File: src/rtl/proc_mmio_bus_pkg.sv
// Shared definitions for the MMIO unit: request types, default bases and address decode.
// Decode is purely combinational; the caller qualifies it with req_val.
package proc_mmio_bus_pkg;

   localparam logic REQ_READ  = 1'b0;
   localparam logic REQ_WRITE = 1'b1;

   localparam logic [31:0] OUT_BASE_DEFAULT = 32'h0000_0200;
   localparam logic [31:0] IN_BASE_DEFAULT  = 32'h0000_0280;

   typedef enum logic [1:0] {
      KIND_NONE,
      KIND_OUT,
      KIND_IN,
      KIND_STATUS
   } kind_e;

   typedef struct packed {
      kind_e      kind;
      logic [3:0] index;
   } decode_t;

   // Offsets are taken modulo 2^32, so an address below a base wraps high and fails the span test.
   function automatic decode_t addr_decode(input logic [31:0] addr,
                                           input logic [31:0] out_base,
                                           input logic [31:0] in_base,
                                           input logic [31:0] num_ch);
      decode_t     d;
      logic [31:0] span;
      logic [31:0] off_o;
      logic [31:0] off_i;
      span    = num_ch << 2;
      off_o   = addr - out_base;
      off_i   = addr - in_base;
      d.kind  = KIND_NONE;
      d.index = '0;
      if (addr[1:0] == 2'b00) begin
         if (off_o < span) begin
            d.kind  = KIND_OUT;
            d.index = 4'(off_o >> 2);
         end else if (off_i < span) begin
            d.kind  = KIND_IN;
            d.index = 4'(off_i >> 2);
         end else if (off_i == span) begin
            d.kind  = KIND_STATUS;
         end
      end
      return d;
   endfunction

endpackage

File: src/rtl/proc_mmio_bus_if.sv
// Processor data-memory request/response bus as seen by the MMIO unit.
// hit is combinational from the request; the response follows one cycle later.
interface proc_mmio_bus_if;
   logic        req_val;
   logic        req_type;
   logic [31:0] req_addr;
   logic [31:0] req_wdata;
   logic        hit;
   logic        resp_val;
   logic [31:0] resp_rdata;

   modport master (
      output req_val, req_type, req_addr, req_wdata,
      input  hit, resp_val, resp_rdata
   );

   modport slave (
      input  req_val, req_type, req_addr, req_wdata,
      output hit, resp_val, resp_rdata
   );
endinterface

File: src/rtl/proc_mmio_in_chan.sv
// Single-entry valid/ready input buffer popped by a processor read; capture takes 1 cycle.
// o_rdy = ~full, so a full buffer stalls the producer until the pop edge has passed.
module proc_mmio_in_chan (
   input  logic        clk,
   input  logic        rst,
   input  logic [31:0] i_dat,
   input  logic        i_vld,
   output logic        o_rdy,
   input  logic        i_pop,
   output logic [31:0] o_dat,
   output logic        o_full
);

   logic        r_full;
   logic [31:0] r_dat;

   // Pop is checked first; when full, o_rdy is low so no capture could be due anyway.
   always_ff @(posedge clk) begin
      if (rst) begin
         r_full <= 1'b0;
         r_dat  <= '0;
      end else if (i_pop && r_full) begin
         r_full <= 1'b0;
      end else if (i_vld && !r_full) begin
         r_full <= 1'b1;
         r_dat  <= i_dat;
      end
   end

   assign o_rdy  = ~r_full;
   assign o_dat  = r_dat;
   assign o_full = r_full;

endmodule

File: src/rtl/proc_mmio_bus.sv
// MMIO unit beside the processor data port: output registers, input buffers and status word.
// Response 1 cycle after a hit; never backpressures the processor.
module proc_mmio_bus
   import proc_mmio_bus_pkg::*;
#(
   parameter int unsigned  NUM_CHANNELS = 4,
   parameter logic [31:0] OUT_BASE     = OUT_BASE_DEFAULT,
   parameter logic [31:0] IN_BASE      = IN_BASE_DEFAULT
) (
   input  logic                         clk,
   input  logic                         rst,
   proc_mmio_bus_if.slave               bus,
   output logic [NUM_CHANNELS-1:0][31:0] out,
   output logic [NUM_CHANNELS-1:0]       out_val,
   input  logic [NUM_CHANNELS-1:0][31:0] in,
   input  logic [NUM_CHANNELS-1:0]       in_val,
   output logic [NUM_CHANNELS-1:0]       in_rdy
);

   decode_t                        w_dec;
   logic                           w_hit;
   logic                           w_rd;
   logic [NUM_CHANNELS-1:0]        w_out_wr;
   logic [NUM_CHANNELS-1:0]        w_pop;
   logic [NUM_CHANNELS-1:0]        w_full;
   logic [NUM_CHANNELS-1:0][31:0]  w_in_dat;
   logic [31:0]                    w_rdata;

   logic [NUM_CHANNELS-1:0][31:0]  r_out;
   logic [NUM_CHANNELS-1:0]        r_out_val;
   logic                           r_resp_val;
   logic [31:0]                    r_resp_rdata;

   assign w_dec  = addr_decode(bus.req_addr, OUT_BASE, IN_BASE, 32'(NUM_CHANNELS));
   assign w_hit  = bus.req_val && (w_dec.kind != KIND_NONE);
   assign w_rd   = w_hit && (bus.req_type == REQ_READ);
   assign bus.hit = w_hit;

   always_comb begin
      w_out_wr = '0;
      for (int i = 0; i < int'(NUM_CHANNELS); i++) begin
         w_out_wr[i] = w_hit && (bus.req_type == REQ_WRITE) &&
                       (w_dec.kind == KIND_OUT) && (w_dec.index == 4'(i));
      end
   end

   for (genvar g = 0; g < NUM_CHANNELS; g++) begin : g_in
      assign w_pop[g] = w_rd && (w_dec.kind == KIND_IN) && (w_dec.index == 4'(g));

      proc_mmio_in_chan u_chan (
         .clk    (clk),
         .rst    (rst),
         .i_dat  (in[g]),
         .i_vld  (in_val[g]),
         .o_rdy  (in_rdy[g]),
         .i_pop  (w_pop[g]),
         .o_dat  (w_in_dat[g]),
         .o_full (w_full[g])
      );
   end

   // Writes to input slots and the status word fall through with zero read data.
   always_comb begin
      w_rdata = '0;
      if (w_rd) begin
         case (w_dec.kind)
            KIND_OUT: begin
               for (int i = 0; i < int'(NUM_CHANNELS); i++) begin
                  if (w_dec.index == 4'(i)) w_rdata = r_out[i];
               end
            end
            KIND_IN: begin
               for (int i = 0; i < int'(NUM_CHANNELS); i++) begin
                  if ((w_dec.index == 4'(i)) && w_full[i]) w_rdata = w_in_dat[i];
               end
            end
            KIND_STATUS: w_rdata[NUM_CHANNELS-1:0] = w_full;
            default:     w_rdata = '0;
         endcase
      end
   end

   always_ff @(posedge clk) begin
      if (rst) begin
         r_out        <= '0;
         r_out_val    <= '0;
         r_resp_val   <= 1'b0;
         r_resp_rdata <= '0;
      end else begin
         r_out_val    <= w_out_wr;
         r_resp_val   <= w_hit;
         r_resp_rdata <= w_rdata;
         for (int i = 0; i < int'(NUM_CHANNELS); i++) begin
            if (w_out_wr[i]) r_out[i] <= bus.req_wdata;
         end
      end
   end

   assign out            = r_out;
   assign out_val        = r_out_val;
   assign bus.resp_val   = r_resp_val;
   assign bus.resp_rdata = r_resp_rdata;

endmodule

File: src/flat_wrapper.sv
// flat-port wrapper written by rule: the top's interface ports become plain ports
module proc_mmio_bus_flat import proc_mmio_bus_pkg::*;
#(
   parameter int unsigned  NUM_CHANNELS = 4,
   parameter logic [31:0] OUT_BASE     = OUT_BASE_DEFAULT,
   parameter logic [31:0] IN_BASE      = IN_BASE_DEFAULT
)
  (clk, rst, out, out_val, in, in_val, in_rdy, bus_req_val, bus_req_type, bus_req_addr, bus_req_wdata, bus_hit, bus_resp_val, bus_resp_rdata);
  proc_mmio_bus_if bus_i ();
  input  logic clk;
  input  logic rst;
  output logic [NUM_CHANNELS-1:0][31:0] out;
  output logic [NUM_CHANNELS-1:0] out_val;
  input  logic [NUM_CHANNELS-1:0][31:0] in;
  input  logic [NUM_CHANNELS-1:0] in_val;
  output logic [NUM_CHANNELS-1:0] in_rdy;
  input wire logic [$bits(bus_i.req_val)-1:0] bus_req_val;
  input wire logic [$bits(bus_i.req_type)-1:0] bus_req_type;
  input wire logic [$bits(bus_i.req_addr)-1:0] bus_req_addr;
  input wire logic [$bits(bus_i.req_wdata)-1:0] bus_req_wdata;
  output wire logic [$bits(bus_i.hit)-1:0] bus_hit;
  output wire logic [$bits(bus_i.resp_val)-1:0] bus_resp_val;
  output wire logic [$bits(bus_i.resp_rdata)-1:0] bus_resp_rdata;
  assign bus_i.req_val = bus_req_val;
  assign bus_i.req_type = bus_req_type;
  assign bus_i.req_addr = bus_req_addr;
  assign bus_i.req_wdata = bus_req_wdata;
  assign bus_hit = bus_i.hit;
  assign bus_resp_val = bus_i.resp_val;
  assign bus_resp_rdata = bus_i.resp_rdata;
  proc_mmio_bus #(.NUM_CHANNELS(NUM_CHANNELS), .OUT_BASE(OUT_BASE), .IN_BASE(IN_BASE)) u_core (.clk(clk), .rst(rst), .bus(bus_i), .out(out), .out_val(out_val), .in(in), .in_val(in_val), .in_rdy(in_rdy));
endmodule
File: config.mk
export PLATFORM = ihp-sg13g2
export DESIGN_NAME = proc_mmio_bus_flat
export DESIGN_NICKNAME = d
export VERILOG_FILES = /design/src/rtl/proc_mmio_bus_pkg.sv /design/src/rtl/proc_mmio_bus_if.sv /design/src/rtl/proc_mmio_in_chan.sv /design/src/rtl/proc_mmio_bus.sv /design/src/flat_wrapper.sv
export SDC_FILE = /design/constraint.sdc
export NUM_CORES = 1
export LEC_CHECK = 0
export ABC_CLOCK_PERIOD_IN_PS = 1600
export BUFFER_PORTS_ARGS = -buffer_cell sg13g2_buf_2
export CORE_MARGIN = 20
export CORE_UTILIZATION = 45
export DETAILED_ROUTE_END_ITERATION = 8
export GPL_ROUTABILITY_DRIVEN = 0
export PLACE_DENSITY = 0.71
export RECOVER_POWER = 50
export SYNTH_ARGS = -nofsm -noshare
export SYNTH_HDL_FRONTEND = slang
export SYNTH_HIERARCHICAL = 1
export SYNTH_SLANG_ARGS = --single-unit
File: constraint.sdc
create_clock -name clk -period 1.6 [get_ports clk]
set_input_delay 0.32 -clock clk [delete_from_list [all_inputs] [get_ports clk]]
set_output_delay 0.32 -clock clk [all_outputs]
set_load 0.02 [all_outputs]
After elaboration in Yosys (flattened, before gate mapping)

Cells that the tools add are included.

Flip-flop bits (word level): 297
Output and inout bits: 170

Mux-type cells: 15
Equal/unequal tests: 7
Bitwise operators: 10
$lt $le $gt $ge: 2
Add/sub/neg operators: 2
Reductions and logical operators: 41

Operator list:

| cell                   | count |
|---|---|
| $mux 32                | 8 |
| $lt 32x5->1 const B    | 2 |
| $sub 32x10->32 const B | 2 |
| $pmux 28 s2            | 1 |
| $eq 32x5->1 const B    | 1 |
| $logic_and 1x1->1      | 25 |
| $mux 6                 | 2 |
| $pmux 4 s3             | 1 |
| $not 1->1              | 10 |
| $reduce_or 2->1        | 5 |
| $eq 4x2->1 const B     | 2 |
| $reduce_and 2->1       | 4 |
| $eq 2x2->1 const B     | 2 |
| $eq 4x1->1 const B     | 1 |
| $logic_not 1->1        | 4 |
| $logic_not 4->1        | 1 |
| $mux 2                 | 2 |
| $mux 4                 | 1 |
| $eq 2x1->1 const B     | 1 |
| $logic_not 2->1        | 1 |
| $reduce_bool 2->1      | 1 |

Logic depth before layout (Yosys ltp)

Gate-level depths: netlist (run 1).

Word-level depth: 14
Gate-level depth with buffers: 10
Mapped depth without buffers: 8

Cells and area by module

The synthesis (run 1) kept the hierarchy.

By module, submodules not included:

| module            | cells an instance | times used | seq. area each (um^2) | area each (um^2) |
|---|---|---|---|---|
| proc_mmio_bus     | 1,124             | 1          | 8,083.2               | 16,817.3 |
| proc_mmio_in_chan | 146               | 4          | 1,616.6               | 3,068.2 |

Least setup slack after synthesis (run 1)

No wires, ideal clock.

Path type: input port to flip-flop
From: input port bus_req_addr[24]
To: register u_core.r_resp_rdata[27] (netlist: u_core/bus.resp_rdata[27])
Path slack: 0.062 ns
Stages: 9
Setup time: 0.117 ns
Data required time: 1.483 ns
Buffers on the path: 3
Arrival time: 1.422 ns
Cells stage by stage: nor4_1 > nand4_1 > buf_2 > or4_1 > nand2b_1 > buf_4 > buf_4 > a221oi_1 > a21o_1

Cells in the longest elaborated chain, start to end: 12

Ends and longest elaborated chain:

| element                | RTL line                                 | source |
|---|---|---|
| start: declaration     | flat_wrapper.sv:19                       | `input wire logic [$bits(bus_i.req_addr)-1:0] bus_req_addr;` |
| $sub 32x10->32         | proc_mmio_bus_pkg.sv:34                  | `off_i = addr - in_base;` |
| $lt 32x5->1            | proc_mmio_bus_pkg.sv:41                  | `end else if (off_i < span) begin` |
| $mux 4                 | proc_mmio_bus_pkg.sv:41                  |  |
| $mux 6 (*)             | proc_mmio_bus_pkg.sv:38                  | `if (off_o < span) begin` |
| $mux 6 (*)             | proc_mmio_bus_pkg.sv:37                  | `if (addr[1:0] == 2'b00) begin` |
| $logic_not 4->1        | proc_mmio_bus.sv:69, proc_mmio_bus.sv:74 |  |
| $logic_and 1x1->1      | proc_mmio_bus.sv:74                      | `if ((w_dec.index == 4'(i)) && w_full[i]) w_rdata = w_in_dat[i];` |
| $mux 32 (4 in a row)   | proc_mmio_bus.sv:74                      |  |
| $pmux 28 s2            | proc_mmio_bus.sv:66                      | `case (w_dec.kind)` |
| end signal: assignment | proc_mmio_bus.sv:92                      | `r_resp_rdata <= w_rdata;` |
| end: declaration       | proc_mmio_bus.sv:32                      | `logic [31:0] r_resp_rdata;` |

Every way passes the cells marked *; elsewhere a longest branch is shown, timed or not.
A chain may end at the register's enable or synchronous reset.

Worst setup path after layout (run 1)

From: input port bus_req_addr[14]
To: output port bus_hit

Cells in the longest elaborated chain, start to end: 8

Ends and longest elaborated chain:

| element                                                | RTL line                | source |
|---|---|---|
| branches (longest 4 deep; another with $sub 32x10->32) | -                       |  |
| $mux 6 (*)                                             | proc_mmio_bus_pkg.sv:38 |  |
| $mux 6 (*)                                             | proc_mmio_bus_pkg.sv:37 |  |
| $reduce_bool 2->1 (*)                                  | proc_mmio_bus.sv:35     | `assign w_hit = bus.req_val && (w_dec.kind != KIND_NONE);` |
| $logic_and 1x1->1 (*)                                  | proc_mmio_bus.sv:35     |  |
| end: declaration                                       | flat_wrapper.sv:21      | `output wire logic [$bits(bus_i.hit)-1:0] bus_hit;` |

Mark *: on every way between the ends.

==> results of run 1 <==
## layout by cell type (no fill, tap or decap), types with 6 or more instances in the layout
master	count
buf_4	35
nand2_1	311
nor2_1	14
a21o_1	31
inv_1	35
nor4_2	6
nor2b_1	262
and2_1	75
buf_2	269
mux2_2	8
nor3_1	8
tiehi	297
a21oi_1	131
buf_1	341
nand3_1	31
mux2_1	120
dfrbpq_1	297
a22oi_1	9
a221oi_1	56
o21ai_1	93
buf_16	45
nand2b_1	34
buf_8	52
## state kept, by name, summed over array words and instances, names as in the netlist
| signal | flops |
|---|---|
| u_core/bus.resp_rdata | 32 |
| u_core/bus.resp_val | 1 |
| u_core/g_in.u_chan/o_dat | 128 |
| u_core/g_in.u_chan/o_full | 4 |
| u_core/out | 128 |
| u_core/out_val | 4 |
## per-layer routing
layer	wire, um	global-route usage (%)	share of wire, %	vias up
Metal5	10	0	0.013	-
Metal4	2649	0.4232	3.4	2
Metal3	32560	17.23	42	363
Metal2	41960	29.30	54	6654
Metal1	-	-	-	7439
## kinds of logic (layout without fill, tap and decap cells)
kind of cell,after synthesis,in the layout,synth area share (%)
other,5,297,0.1247
AO/OA/AOI/OAI,321,321,11.52
multiplexers,132,132,8.557
AND/OR/NAND/NOR,770,770,22.51
buffers and inverters,183,777,7.273
flip-flops,297,297,50.02
## cell type report
type	instances	area [sq um]
clock buffers	50	2072
fillers	3451	25360
multi-input cells	1223	12410
tie cells	297	2156
inverters	34	185.1
repair buffers	692	6619
flip-flops and latches	297	14550
clock inverters	1	5.443
## report_power, final
group          internal, mW  switching (mW)
logic                 0.587           0.573
registers              10.3          0.0655
clock network          4.12            2.26
## worst paths after layout
check / start / endpoint / slack (ns) / depth (start not counted)
max: bus_req_addr[14] / bus_hit / -0.03 / 9
min: bus_req_wdata[16] / u_core/out[80] / 0.21 / 3
max reg2reg: u_core/g_in[0].u_chan/o_full / u_core/g_in[0].u_chan/o_dat[0] / 0.26 / 4
min reg2reg: u_core/out[116] / u_core/out[116] / 0.31 / 2
## timing repair
action / in CTS / in global routing
endpoints found under the setup margin: 1 / 61
pin swaps: 6 / 15
hold buffers: 0 / 0
setup buffers: 7 / 5
gates resized for setup: 5 / 28
## worst max-delay path, stage by stage
cell and delay, ns:
buf_2 0.06, nor4_1 0.17, buf_2 0.14, a21oi_1 0.10, buf_1 0.10, nor3_2 0.14, nor2_2 0.09, nor2_2 0.08
buf_8 0.09
==> key figures, run 1 <==
Status
  • Outcome: complete, but fails checks
  • Violated checks: setup timing

Floorplanning
  • Width of the die: about 290 um
  • Site Rows: 66
  • Starting Density: between 40% and 50%
  • TAP cells: 0
  • I/O pins: between 300 and 400
  • Die Height: ~300 um
  • Core Footprint: between 0.06 and 0.07 sq mm
  • Die area: a little under 0.09 sq mm

STA
  • Final hold slack: around 0.21 ns
  • Final TNS setup: -0.02617 ns
  • RSZ-0062 raised after global routing: true
  • Final min period: 1.626 ns
  • Slew @ Worst Pin: about 0.32 ns
  • Slew Limit Fails: 0
  • Final count of hold timing violations: 0
  • Setup slack after layout: -0.02617 ns
  • Clock skew: 0.01601 ns
  • Slew HR: 87.29%
  • Crit share post-route: 101.6%
  • Max-fanout violation count: 0
  • Final setup vio count: 1
  • F_max: between 600 and 700 MHz

Placement
  • DP HPWL: ~64000 um
  • Pre-CTS setup slack: -0.2790 ns
  • Number of port buffers: about 370
  • Placed Instance Area: around 0.036 sq mm
  • DP Cell Count: around 2500

Layout
  • Final Cell Area: about 0.038 sq mm
  • Area Overhead vs Synth: 30.60%
  • Final core utilization: 59.97%
  • Diodes inserted: 0
  • Share of layout cells above drive strength 1: 16.46%
  • Post-route insts no fill: between 2000 and 3000
  • Nets: between 2000 and 3000

Synth
  • Seq/Total Area, Yosys: between 50% and 60%
  • Most frequent cells after synthesis: 312 x nand2_1, 297 x dfrbpq_1, 258 x nor2b_1
  • Cells after Synth: 1708
  • Syn avg cell area: around 17 sq um
  • Dominant cells by area after synthesis: dfrbpq_1 50%, nor2b_1 8.0%, nand2_1 7.8%
  • Prevailing post-synth register cell: dfrbpq_1
  • Area share of the largest cell type after synthesis: about half
  • Yosys reg bits: between 200 and 300
  • Synth cell types: 37
  • Synth area leader: dfrbpq_1
  • Mapped Area: between 0.02 and 0.03 sq mm
  • Most frequent cell after synthesis: nand2_1
  • YS warnings: 8

Route
  • Routed Antenna Nets: 0
  • DRT Wirelength: approximately 77000 um
  • WL/cell: a little under 30 um
  • First-iteration detailed-routing DRC count: a little over 900
  • Drt via density: between 5 and 6
  • Via count: 14460
  • Drt drc: 0
  • TritonRoute pass-1 iters: 5

Critical path
  • Critical Path Fanout Max: 3
  • Critical Path RT: about 1.3 ns
  • Arr. time, crit path: approximately 1.3 ns
  • Critical path class: input port to output pin
  • Critical path launch point type: input port
  • Worst Setup End Kind: output pin

Clock network
  • Clock sinks: 297
  • Clk Latency, worst-skew pair: between 0.3 and 0.4 ns
  • H-tree depth: 3
  • TritonCTS clock tree: built
  • Clock Tree Buf Depth: 3
  • Reg clk slew, reported paths: 0.03 ns
  • Clock root buffer: buf_8
  • Total CTS buffers: 47

Global route
  • Vias in the first global route: around 15000
  • Gr usage total: ~11%
  • Remaining global-route overflow: 0
  • Largest net degree at the start of global routing: 9
  • First-pass GRT wire length: 112900 um
  • Initial antenna violation count: 0

Power and ir drop
  • Total Power: approximately 18 mW
  • Peak supply drop: around 18 mV
  • PD cells: roughly 470 mW/mm^2
  • Lkg Pwr: ~1800 nW

Flow run
  • Max_cap viols: 0

Min path
  • Worst min path class: input port to register
Note: power is estimated with default switching activity, not from simulation.
==> inputs of run 2 (changes only) <==
--- a/config.mk
+++ b/config.mk
@@ -5,13 +5,14 @@
 export SDC_FILE = /design/constraint.sdc
 export NUM_CORES = 1
 export LEC_CHECK = 0
-export ABC_CLOCK_PERIOD_IN_PS = 1600
+export ABC_AREA = 0
+export ABC_CLOCK_PERIOD_IN_PS = 1570
 export BUFFER_PORTS_ARGS = -buffer_cell sg13g2_buf_2
 export CORE_MARGIN = 20
 export CORE_UTILIZATION = 45
 export DETAILED_ROUTE_END_ITERATION = 8
 export GPL_ROUTABILITY_DRIVEN = 0
-export PLACE_DENSITY = 0.71
+export PLACE_DENSITY = 0.68
 export RECOVER_POWER = 50
 export SYNTH_ARGS = -nofsm -noshare
 export SYNTH_HDL_FRONTEND = slang
==> constraint.sdc (replaced) <==
create_clock -name clk -period 1.57 [get_ports clk]
set_input_delay 0.314 -clock clk [delete_from_list [all_inputs] [get_ports clk]]
set_output_delay 0.314 -clock clk [all_outputs]
set_load 0.02 [all_outputs]
==> key figures, run 2 (synthesis results as in run 1) <==
Critical path
  • Arr. time, crit path: 1.28 ns (was 1.31 ns)
  • Critical path launch point type: input port (unchanged)
  • Critical path's slowest cell: nor3_2 (was nor4_1)
  • Reg2reg start: u_core/g_in[0].u_chan/o_full (unchanged)
  • Critical path cell sequence: buf_2, nor3_2, buf_1, nand3_1, buf_1, nor3_2, nor2_2, nor2_2, buf_8 (was buf_2, nor4_1, buf_2, a21oi_1, buf_1, nor3_2, nor2_2, nor2_2, buf_8)
  • Critical Path Fanout Max: 3 (unchanged)
  • Critical Path RT: 1.26 ns (was 1.28 ns)
  • Crit path buf inv count: 4 (unchanged)
  • CP top delay family: simple AND/OR/NAND/NOR gates (unchanged)
  • Critical path class: input port to output pin (unchanged)
  • Reg2reg setup slack: 0.18 ns (was 0.26 ns)
  • R2r worst-path depth: 4 (unchanged)
  • Worst Setup End Kind: output pin (unchanged)
  • R2R Path End: u_core/g_in[0].u_chan/o_dat[22] (was u_core/g_in[0].u_chan/o_dat[0])
  • Slowest stage delay, CP: 0.18 ns (was 0.17 ns)

STA
  • F_max: about 630 MHz
  • Setup slack after layout: -0.02330 ns (was -0.02617 ns)
  • Final count of hold timing violations: 0 (unchanged)
  • Slew Limit Fails: 0 (unchanged)
  • Slew HR: 79.71% (was 87.29%)
  • Final min period: roughly 1.6 ns
  • RSZ-0062 raised after global routing: true (unchanged)
  • Slew @ Worst Pin: 0.5087 ns (was 0.3188 ns)
  • Final setup vio count: 1 (unchanged)
  • Max-fanout violation count: 0 (unchanged)
  • Crit share post-route: 101.5%
  • Clock skew: 0.01329 ns (was 0.01601 ns)

Power and ir drop
  • Sw Share: 16.17% (was 16.19%)
  • Combinational share of power: 6.6% (was 6.5%)
  • Peak supply drop: 7.867 mV (was 17.77 mV)
  • Internal: 15.32 mW (was 15.01 mW)
  • Switching power: 2.957 mW (was 2.901 mW)
  • Clock power share: 35.6% (was 35.7%)
  • Lkg Pwr: 1793 nW (was 1799 nW)
  • PD cells: 480.2 mW/mm^2 (was 471.5 mW/mm^2)
  • Sequential share of power: 57.8% (was 57.9%)

Layout
  • Post-route insts no fill: 2594 (unchanged)
  • Diodes inserted: 0 (unchanged)
  • Fillers: 3464 (was 3451)
  • Final core utilization: 60.10% (was 59.97%)
  • Most frequent cells in the layout: 343 x buf_1, 311 x nand2_1, 297 x dfrbpq_1, 297 x tiehi, 261 x nor2b_1 (was 341 x buf_1, 311 x nand2_1, 297 x dfrbpq_1, 297 x tiehi, 269 x buf_2)
  • Most common cell after layout, fill and taps aside: buf_1 (unchanged)
  • Area Overhead vs Synth: 30.89% (was 30.60%)
  • Share of layout cells above drive strength 1: 16.50% (was 16.46%)
  • Nets: 2792 (unchanged)

Route
  • TritonRoute pass-1 iters: 5 (unchanged)
  • Routed Antenna Nets: 0 (unchanged)
  • WL/cell: 29.97 um (was 29.75 um)
  • Routed Metal3 length: 32850 um (was 32560 um)
  • Wl on Metal2: 42460 um (was 41960 um)
  • First-iteration detailed-routing DRC count: 808 (was 910)
  • DRT Wirelength: 77740 um (was 77170 um)
  • Via count: 14390 (was 14460)
  • Drt drc: 0 (unchanged)
  • Drt via density: 5.545 (was 5.574)
  • Metal4 WL: 2429 um (was 2649 um)

Clock network
  • Clock sinks: 297 (unchanged)
  • Clock Tree Buf Depth: 3 (unchanged)
  • Clock root buffer: buf_8 (unchanged)
  • Reg clk slew, reported paths: 0.03 ns (about the same)
  • Clk Latency, worst-skew pair: 0.31 ns (about the same)
  • TritonCTS clock tree: built (unchanged)
  • Total CTS buffers: 47 (unchanged)
  • H-tree depth: 3 (unchanged)

Global route
  • First-pass GRT wire length: 113300 um (was 112900 um)
  • Vias in the first global route: 15090 (was 14920)
  • Largest net degree at the start of global routing: 9 (unchanged)
  • Initial antenna violation count: 0 (unchanged)
  • Remaining global-route overflow: 0 (unchanged)
  • Gr usage total: 11.47% (was 11.42%)

Min path
  • Worst min path class: input port to register (unchanged)
  • Worst hold start: in_val[3] (was bus_req_wdata[16])
  • Worst hold stages: 3 (unchanged)
  • Hold Path End: u_core/g_in[3].u_chan/o_full (was u_core/out[80])

Placement
  • Number of port buffers: 369 (unchanged)
  • DP HPWL: 64090 um (was 64240 um)
  • DP Cell Count: 2534 (was 2532)

Floorplanning
  • Die area: 0.08659 sq mm (unchanged)
  • I/O pins: 370 (unchanged)
  • Core Footprint: 0.06335 sq mm (unchanged)
  • Width of the die: 294.3 um (unchanged)
  • Starting Density: 45.92% (unchanged)
  • Die Height: 294.3 um (unchanged)
  • Site Rows: 66 (unchanged)
  • TAP cells: 0 (unchanged)

Status
  • Violated checks: setup timing (unchanged)
  • Outcome: complete, but fails checks (unchanged)

Flow run
  • Max_cap viols: 0 (unchanged)
[run 2: changes by cell type in the layout (fill, tap and decap cells not counted), moves of 2 or more]
cell	change
buf_8	+8
buf_16	-3
buf_2	-17
buf_4	+10
buf_1	+2
[run 2: routing by layer]
metal	GRT usage (%)	up-vias	share of wire (%)
Metal1	-	7443	-
Metal2	29.27	6622	55
Metal3	17.35	318	42
Metal4	0.5427	2	3.1
Metal5	0	-	0.0039
[run 2: worst register-to-register path: stages (launching register included)]
cell,delay (ns)
dfrbpq_1,0.23
nor2b_1,0.39
buf_1,0.30
buf_1,0.17
mux2_1,0.19
[run 2: power by group through the flow]
stage	Clock [mW]	Sequential, mW	Combinational (mW)
after floorplan	0	10.6	0.802
after global placement	0	10.6	1.18
after detailed placement	0	10.7	1.20
after CTS	6.54	10.6	1.21
after global routing	6.80	10.6	1.32
final	6.50	10.6	1.21
[run 2: timing repair]
item	in CTS	in global routing
hold buffers	0	0
setup buffers	3	6
setup endpoints to repair	9	26
gates resized for setup	7	7
pin swaps	4	11
[run 2: area by class of cell]
| cell class | instances | area [sq um] | area share (%) |
|---|---|---|---|
| multi-input combinational | 1223 | 12430 | 32.65 |
| timing repair buffer | 692 | 6677 | 17.54 |
| tie | 297 | 2156 | 5.661 |
| clock buffer | 50 | 2072 | 5.442 |
| clock inverter | 1 | 5.443 | 0.01430 |
| sequential | 297 | 14550 | 38.21 |
| inverter | 34 | 185.1 | 0.4861 |
[run 2: worst max path at each step]
stage	from	to	slack, ns	cells after the start
final	bus_req_addr[10]	bus_hit	-0.02	9
after global routing	bus_req_addr[15]	bus_hit	-0.07	10
after CTS	bus_req_addr[12]	bus_hit	-0.05	9
after detailed placement	bus_req_addr[14]	u_core/out[48]	-0.37	13
after global placement	bus_req_addr[24]	u_core/bus.resp_rdata[23]	-0.27	11
after floorplan	bus_req_addr[24]	u_core/bus.resp_rdata[27]	0.04	9
[run 2: per-stage QoR]
| step | area [sq um] | TNS [ns] | setup slack (ns) | hold WS (ns) | total power [mW] |
|---|---|---|---|---|---|
| 2_1_floorplan | 31210 | 0 | 0.03754 | 0.3218 | 11.42 |
| 3_3_place_gp | 36200 | -20.09 | -0.2714 | 0.2913 | 11.83 |
| 3_5_place_dp | 36220 | -29.04 | -0.3653 | 0.2985 | 11.85 |
| 4_1_cts | 38360 | -0.04961 | -0.04961 | 0.1781 | 18.32 |
| 5_1_grt | 38080 | -0.09699 | -0.07427 | 0.1685 | 18.70 |
| 6_report | 38080 | -0.02330 | -0.02330 | 0.2056 | 18.28 |
==> inputs of run 3 (changes only) <==
--- a/config.mk
+++ b/config.mk
@@ -9,10 +9,11 @@
 export ABC_CLOCK_PERIOD_IN_PS = 1570
 export BUFFER_PORTS_ARGS = -buffer_cell sg13g2_buf_2
 export CORE_MARGIN = 20
-export CORE_UTILIZATION = 45
+export CORE_UTILIZATION = 50
+export CTS_BUF_LIST = sg13g2_buf_2
 export DETAILED_ROUTE_END_ITERATION = 8
 export GPL_ROUTABILITY_DRIVEN = 0
-export PLACE_DENSITY = 0.68
+export PLACE_DENSITY = 0.87
 export RECOVER_POWER = 50
 export SYNTH_ARGS = -nofsm -noshare
 export SYNTH_HDL_FRONTEND = slang
==> key figures, run 3 (synthesis results as in run 1) <==
Critical path
  • Worst Setup End Kind: output pin (unchanged)
  • Reg2reg start: u_core/g_in[1].u_chan/o_full (was u_core/g_in[0].u_chan/o_full)
  • Critical Path RT: 1.26 ns (about the same)
  • Reg2reg setup slack: 0.25 ns (was 0.18 ns)
  • Critical path class: input port to output pin (unchanged)
  • Crit path buf inv count: 4 (unchanged)
  • R2r worst-path depth: 3 (was 4)
  • Critical Path Most Common Cell: buf_2
  • Critical path's slowest cell: nor4_2 (was nor3_2)
  • R2R Path End: u_core/g_in[1].u_chan/o_dat[6] (was u_core/g_in[0].u_chan/o_dat[22])
  • Critical Path Fanout Max: 2 (was 3)
  • CP top delay family: simple AND/OR/NAND/NOR gates (unchanged)
  • Critical path launch point type: input port (unchanged)
  • Critical path cell sequence: buf_2, nor4_2, buf_2, nand4_1, buf_4, nor3_2, nand2_2, nor2_2, buf_8 (was buf_2, nor3_2, buf_1, nand3_1, buf_1, nor3_2, nor2_2, nor2_2, buf_8)
  • Slowest stage delay, CP: 0.18 ns (about the same)
  • Arr. time, crit path: 1.22 ns (was 1.28 ns)

Route
  • WL/cell: 29.30 um (was 29.97 um)
  • First-iteration detailed-routing DRC count: 1085 (was 808)
  • Routed Antenna Nets: 0 (unchanged)
  • Drt drc: 0 (unchanged)
  • DRT Wirelength: 78890 um (was 77740 um)
  • Drt via density: 5.701 (was 5.545)
  • Via count: 15350 (was 14390)
  • TritonRoute pass-1 iters: 5 (unchanged)

Layout
  • Post-route insts no fill: 2693 (was 2594)
  • Final Cell Area: 0.03776 sq mm (was 0.03808 sq mm)
  • Most frequent cells in the layout: 501 x buf_2, 311 x nand2_1, 297 x tiehi (was 343 x buf_1, 311 x nand2_1, 297 x dfrbpq_1, 297 x tiehi, 261 x nor2b_1)
  • Diodes inserted: 0 (unchanged)
  • Share of layout cells above drive strength 1: 22.99% (was 16.50%)
  • Most common cell after layout, fill and taps aside: buf_2 (was buf_1)
  • FF+latch area: 0.01455 sq mm (about the same)
  • Area Overhead vs Synth: 29.81% (was 30.89%)
  • Fillers: 2828 (was 3464)
  • Nets: 2853 (was 2792)
  • Multi-input logic area: 0.01242 sq mm (was 0.01243 sq mm)

Global route
  • First-pass GRT wire length: 114400 um (was 113300 um)
  • GRT busiest layer: Metal2 (unchanged)
  • Grt Metal2 use: 33.57% (was 29.27%)
  • Vias in the first global route: 15050 (was 15090)
  • Metal3 Use GR: 17.73% (was 17.35%)
  • Remaining global-route overflow: 0 (unchanged)
  • Largest net degree at the start of global routing: 17 (was 9)
  • Gr usage total: 12.55% (was 11.47%)
  • GRT Metal4 Usage: 0.7319% (was 0.5427%)
  • Initial antenna violation count: 0 (unchanged)

STA
  • Final setup vio count: 0 (was 1)
  • Slew Limit Fails: 0 (unchanged)
  • Slew HR: 75.43% (was 79.71%)
  • RSZ-0062 raised after global routing: true (unchanged)
  • Final count of hold timing violations: 0 (unchanged)
  • Final min period: 1.531 ns (was 1.593 ns)
  • Crit share post-route: 97.54% (was 101.5%)
  • Max-fanout violation count: 1 (was 0)
  • Final hold slack: 0.07114 ns (was 0.2056 ns)
  • Slew @ Worst Pin: 0.6160 ns (was 0.5087 ns)
  • Final TNS setup: 0 ns (was -0.02330 ns)
  • F_max: 653.0 MHz (was 627.6 MHz)
  • Clock skew: 0.04641 ns (was 0.01329 ns)
  • Setup slack after layout: 0.03867 ns (was -0.02330 ns)

Min path
  • Worst min path class: input port to register (unchanged)
  • Hold Path End: u_core/g_in[1].u_chan/o_dat[30] (was u_core/g_in[3].u_chan/o_full)
  • Worst hold stages: 3 (unchanged)
  • Worst hold start: in[62] (was in_val[3])

Clock network
  • Clock sinks: 297 (unchanged)
  • Reg clk slew, reported paths: 0.05 ns (was 0.03 ns)
  • Clock root buffer: buf_2 (was buf_8)
  • H-tree depth: 4 (was 3)
  • Clk Latency, worst-skew pair: 0.51 ns (was 0.31 ns)
  • Clock Tree Buf Depth: 3 (unchanged)
  • TritonCTS clock tree: built (unchanged)
  • Total CTS buffers: 88 (was 47)

Flow run
  • Max_cap viols: 0 (unchanged)

Placement
  • Placed Instance Area: 0.03585 sq mm (was 0.03622 sq mm)
  • Number of port buffers: 369 (unchanged)
  • DP Cell Count: 2512 (was 2534)
  • DP HPWL: 64350 um (was 64090 um)
  • Pre-CTS setup slack: -0.3409 ns (was -0.3653 ns)

Floorplanning
  • Die area: 0.07908 sq mm (was 0.08659 sq mm)
  • TAP cells: 0 (unchanged)
  • Die Height: 281.2 um (was 294.3 um)
  • Core Footprint: 0.05738 sq mm (was 0.06335 sq mm)
  • Width of the die: 281.2 um (was 294.3 um)
  • Starting Density: 50.70% (was 45.92%)
  • Site Rows: 63 (was 66)
  • I/O pins: 370 (unchanged)

Power and ir drop
  • Lkg Pwr: 1455 nW (was 1793 nW)
  • Peak supply drop: 5.480 mV (was 7.867 mV)
  • PD cells: 397.6 mW/mm^2 (was 480.2 mW/mm^2)

Status
  • Outcome: complete, but fails checks (unchanged)
  • Violated checks: fanout limit (was setup timing)
## run 3: area by class of cell
type | count | area share (%)
clock inverters | 33 | 0.5045
flip-flops and latches | 297 | 38.54
multi-input cells | 1223 | 32.89
repair buffers | 712 | 19.54
inverters | 34 | 0.4901
tie cells | 297 | 5.708
clock buffers | 97 | 2.330
## run 3: routing by layer
layer	vias up	part of all wire, %	wire, um
Metal5	-	0.065	51
Metal4	7	5.6	4384
Metal3	619	39	31030
Metal2	7142	55	43430
Metal1	7584	-	-
## run 3: worst max-delay path by stage
stage / endpoint / slack [ns] / cells after the start / from
after global routing: bus_hit / -0.02 / 9 / bus_req_addr[27]
after CTS: bus_hit / 0.005 / 9 / bus_req_addr[24]
final: bus_hit / 0.04 / 9 / bus_req_addr[31]
after global placement: u_core/bus.resp_rdata[9] / -0.30 / 11 / bus_req_addr[24]
after detailed placement: u_core/bus.resp_rdata[17] / -0.34 / 11 / bus_req_addr[31]
after floorplan: u_core/bus.resp_rdata[27] / 0.04 / 9 / bus_req_addr[24]
## run 3: repair_timing
item	in CTS	in global routing
gates resized for setup	2	11
setup buffers	5	3
hold endpoints to repair	8	116
hold buffers	6	38
pin swaps	3	6
setup endpoints to repair	1	2
## run 3: metrics by stage
| stage | power (mW) | util, % |
|---|---|---|
| global placement | 11.76 | 62.46 |
| CTS | 14.89 | 64.60 |
| floorplan | 11.42 | - |
| detailed placement | 11.79 | 62.47 |
| global route | 15.44 | 65.81 |
| finish | 15.02 | 65.81 |
## run 3: power breakdown
part           switching, mW  internal [mW]
logic                  0.599          0.653
registers             0.0672           10.4
clock network           2.01           1.28
total                   2.67           12.3
## run 3: worst min-delay path, cell delays in order
cell and delay (ns):
buf_2 0.06, nor2b_1 0.07, mux2_1 0.10
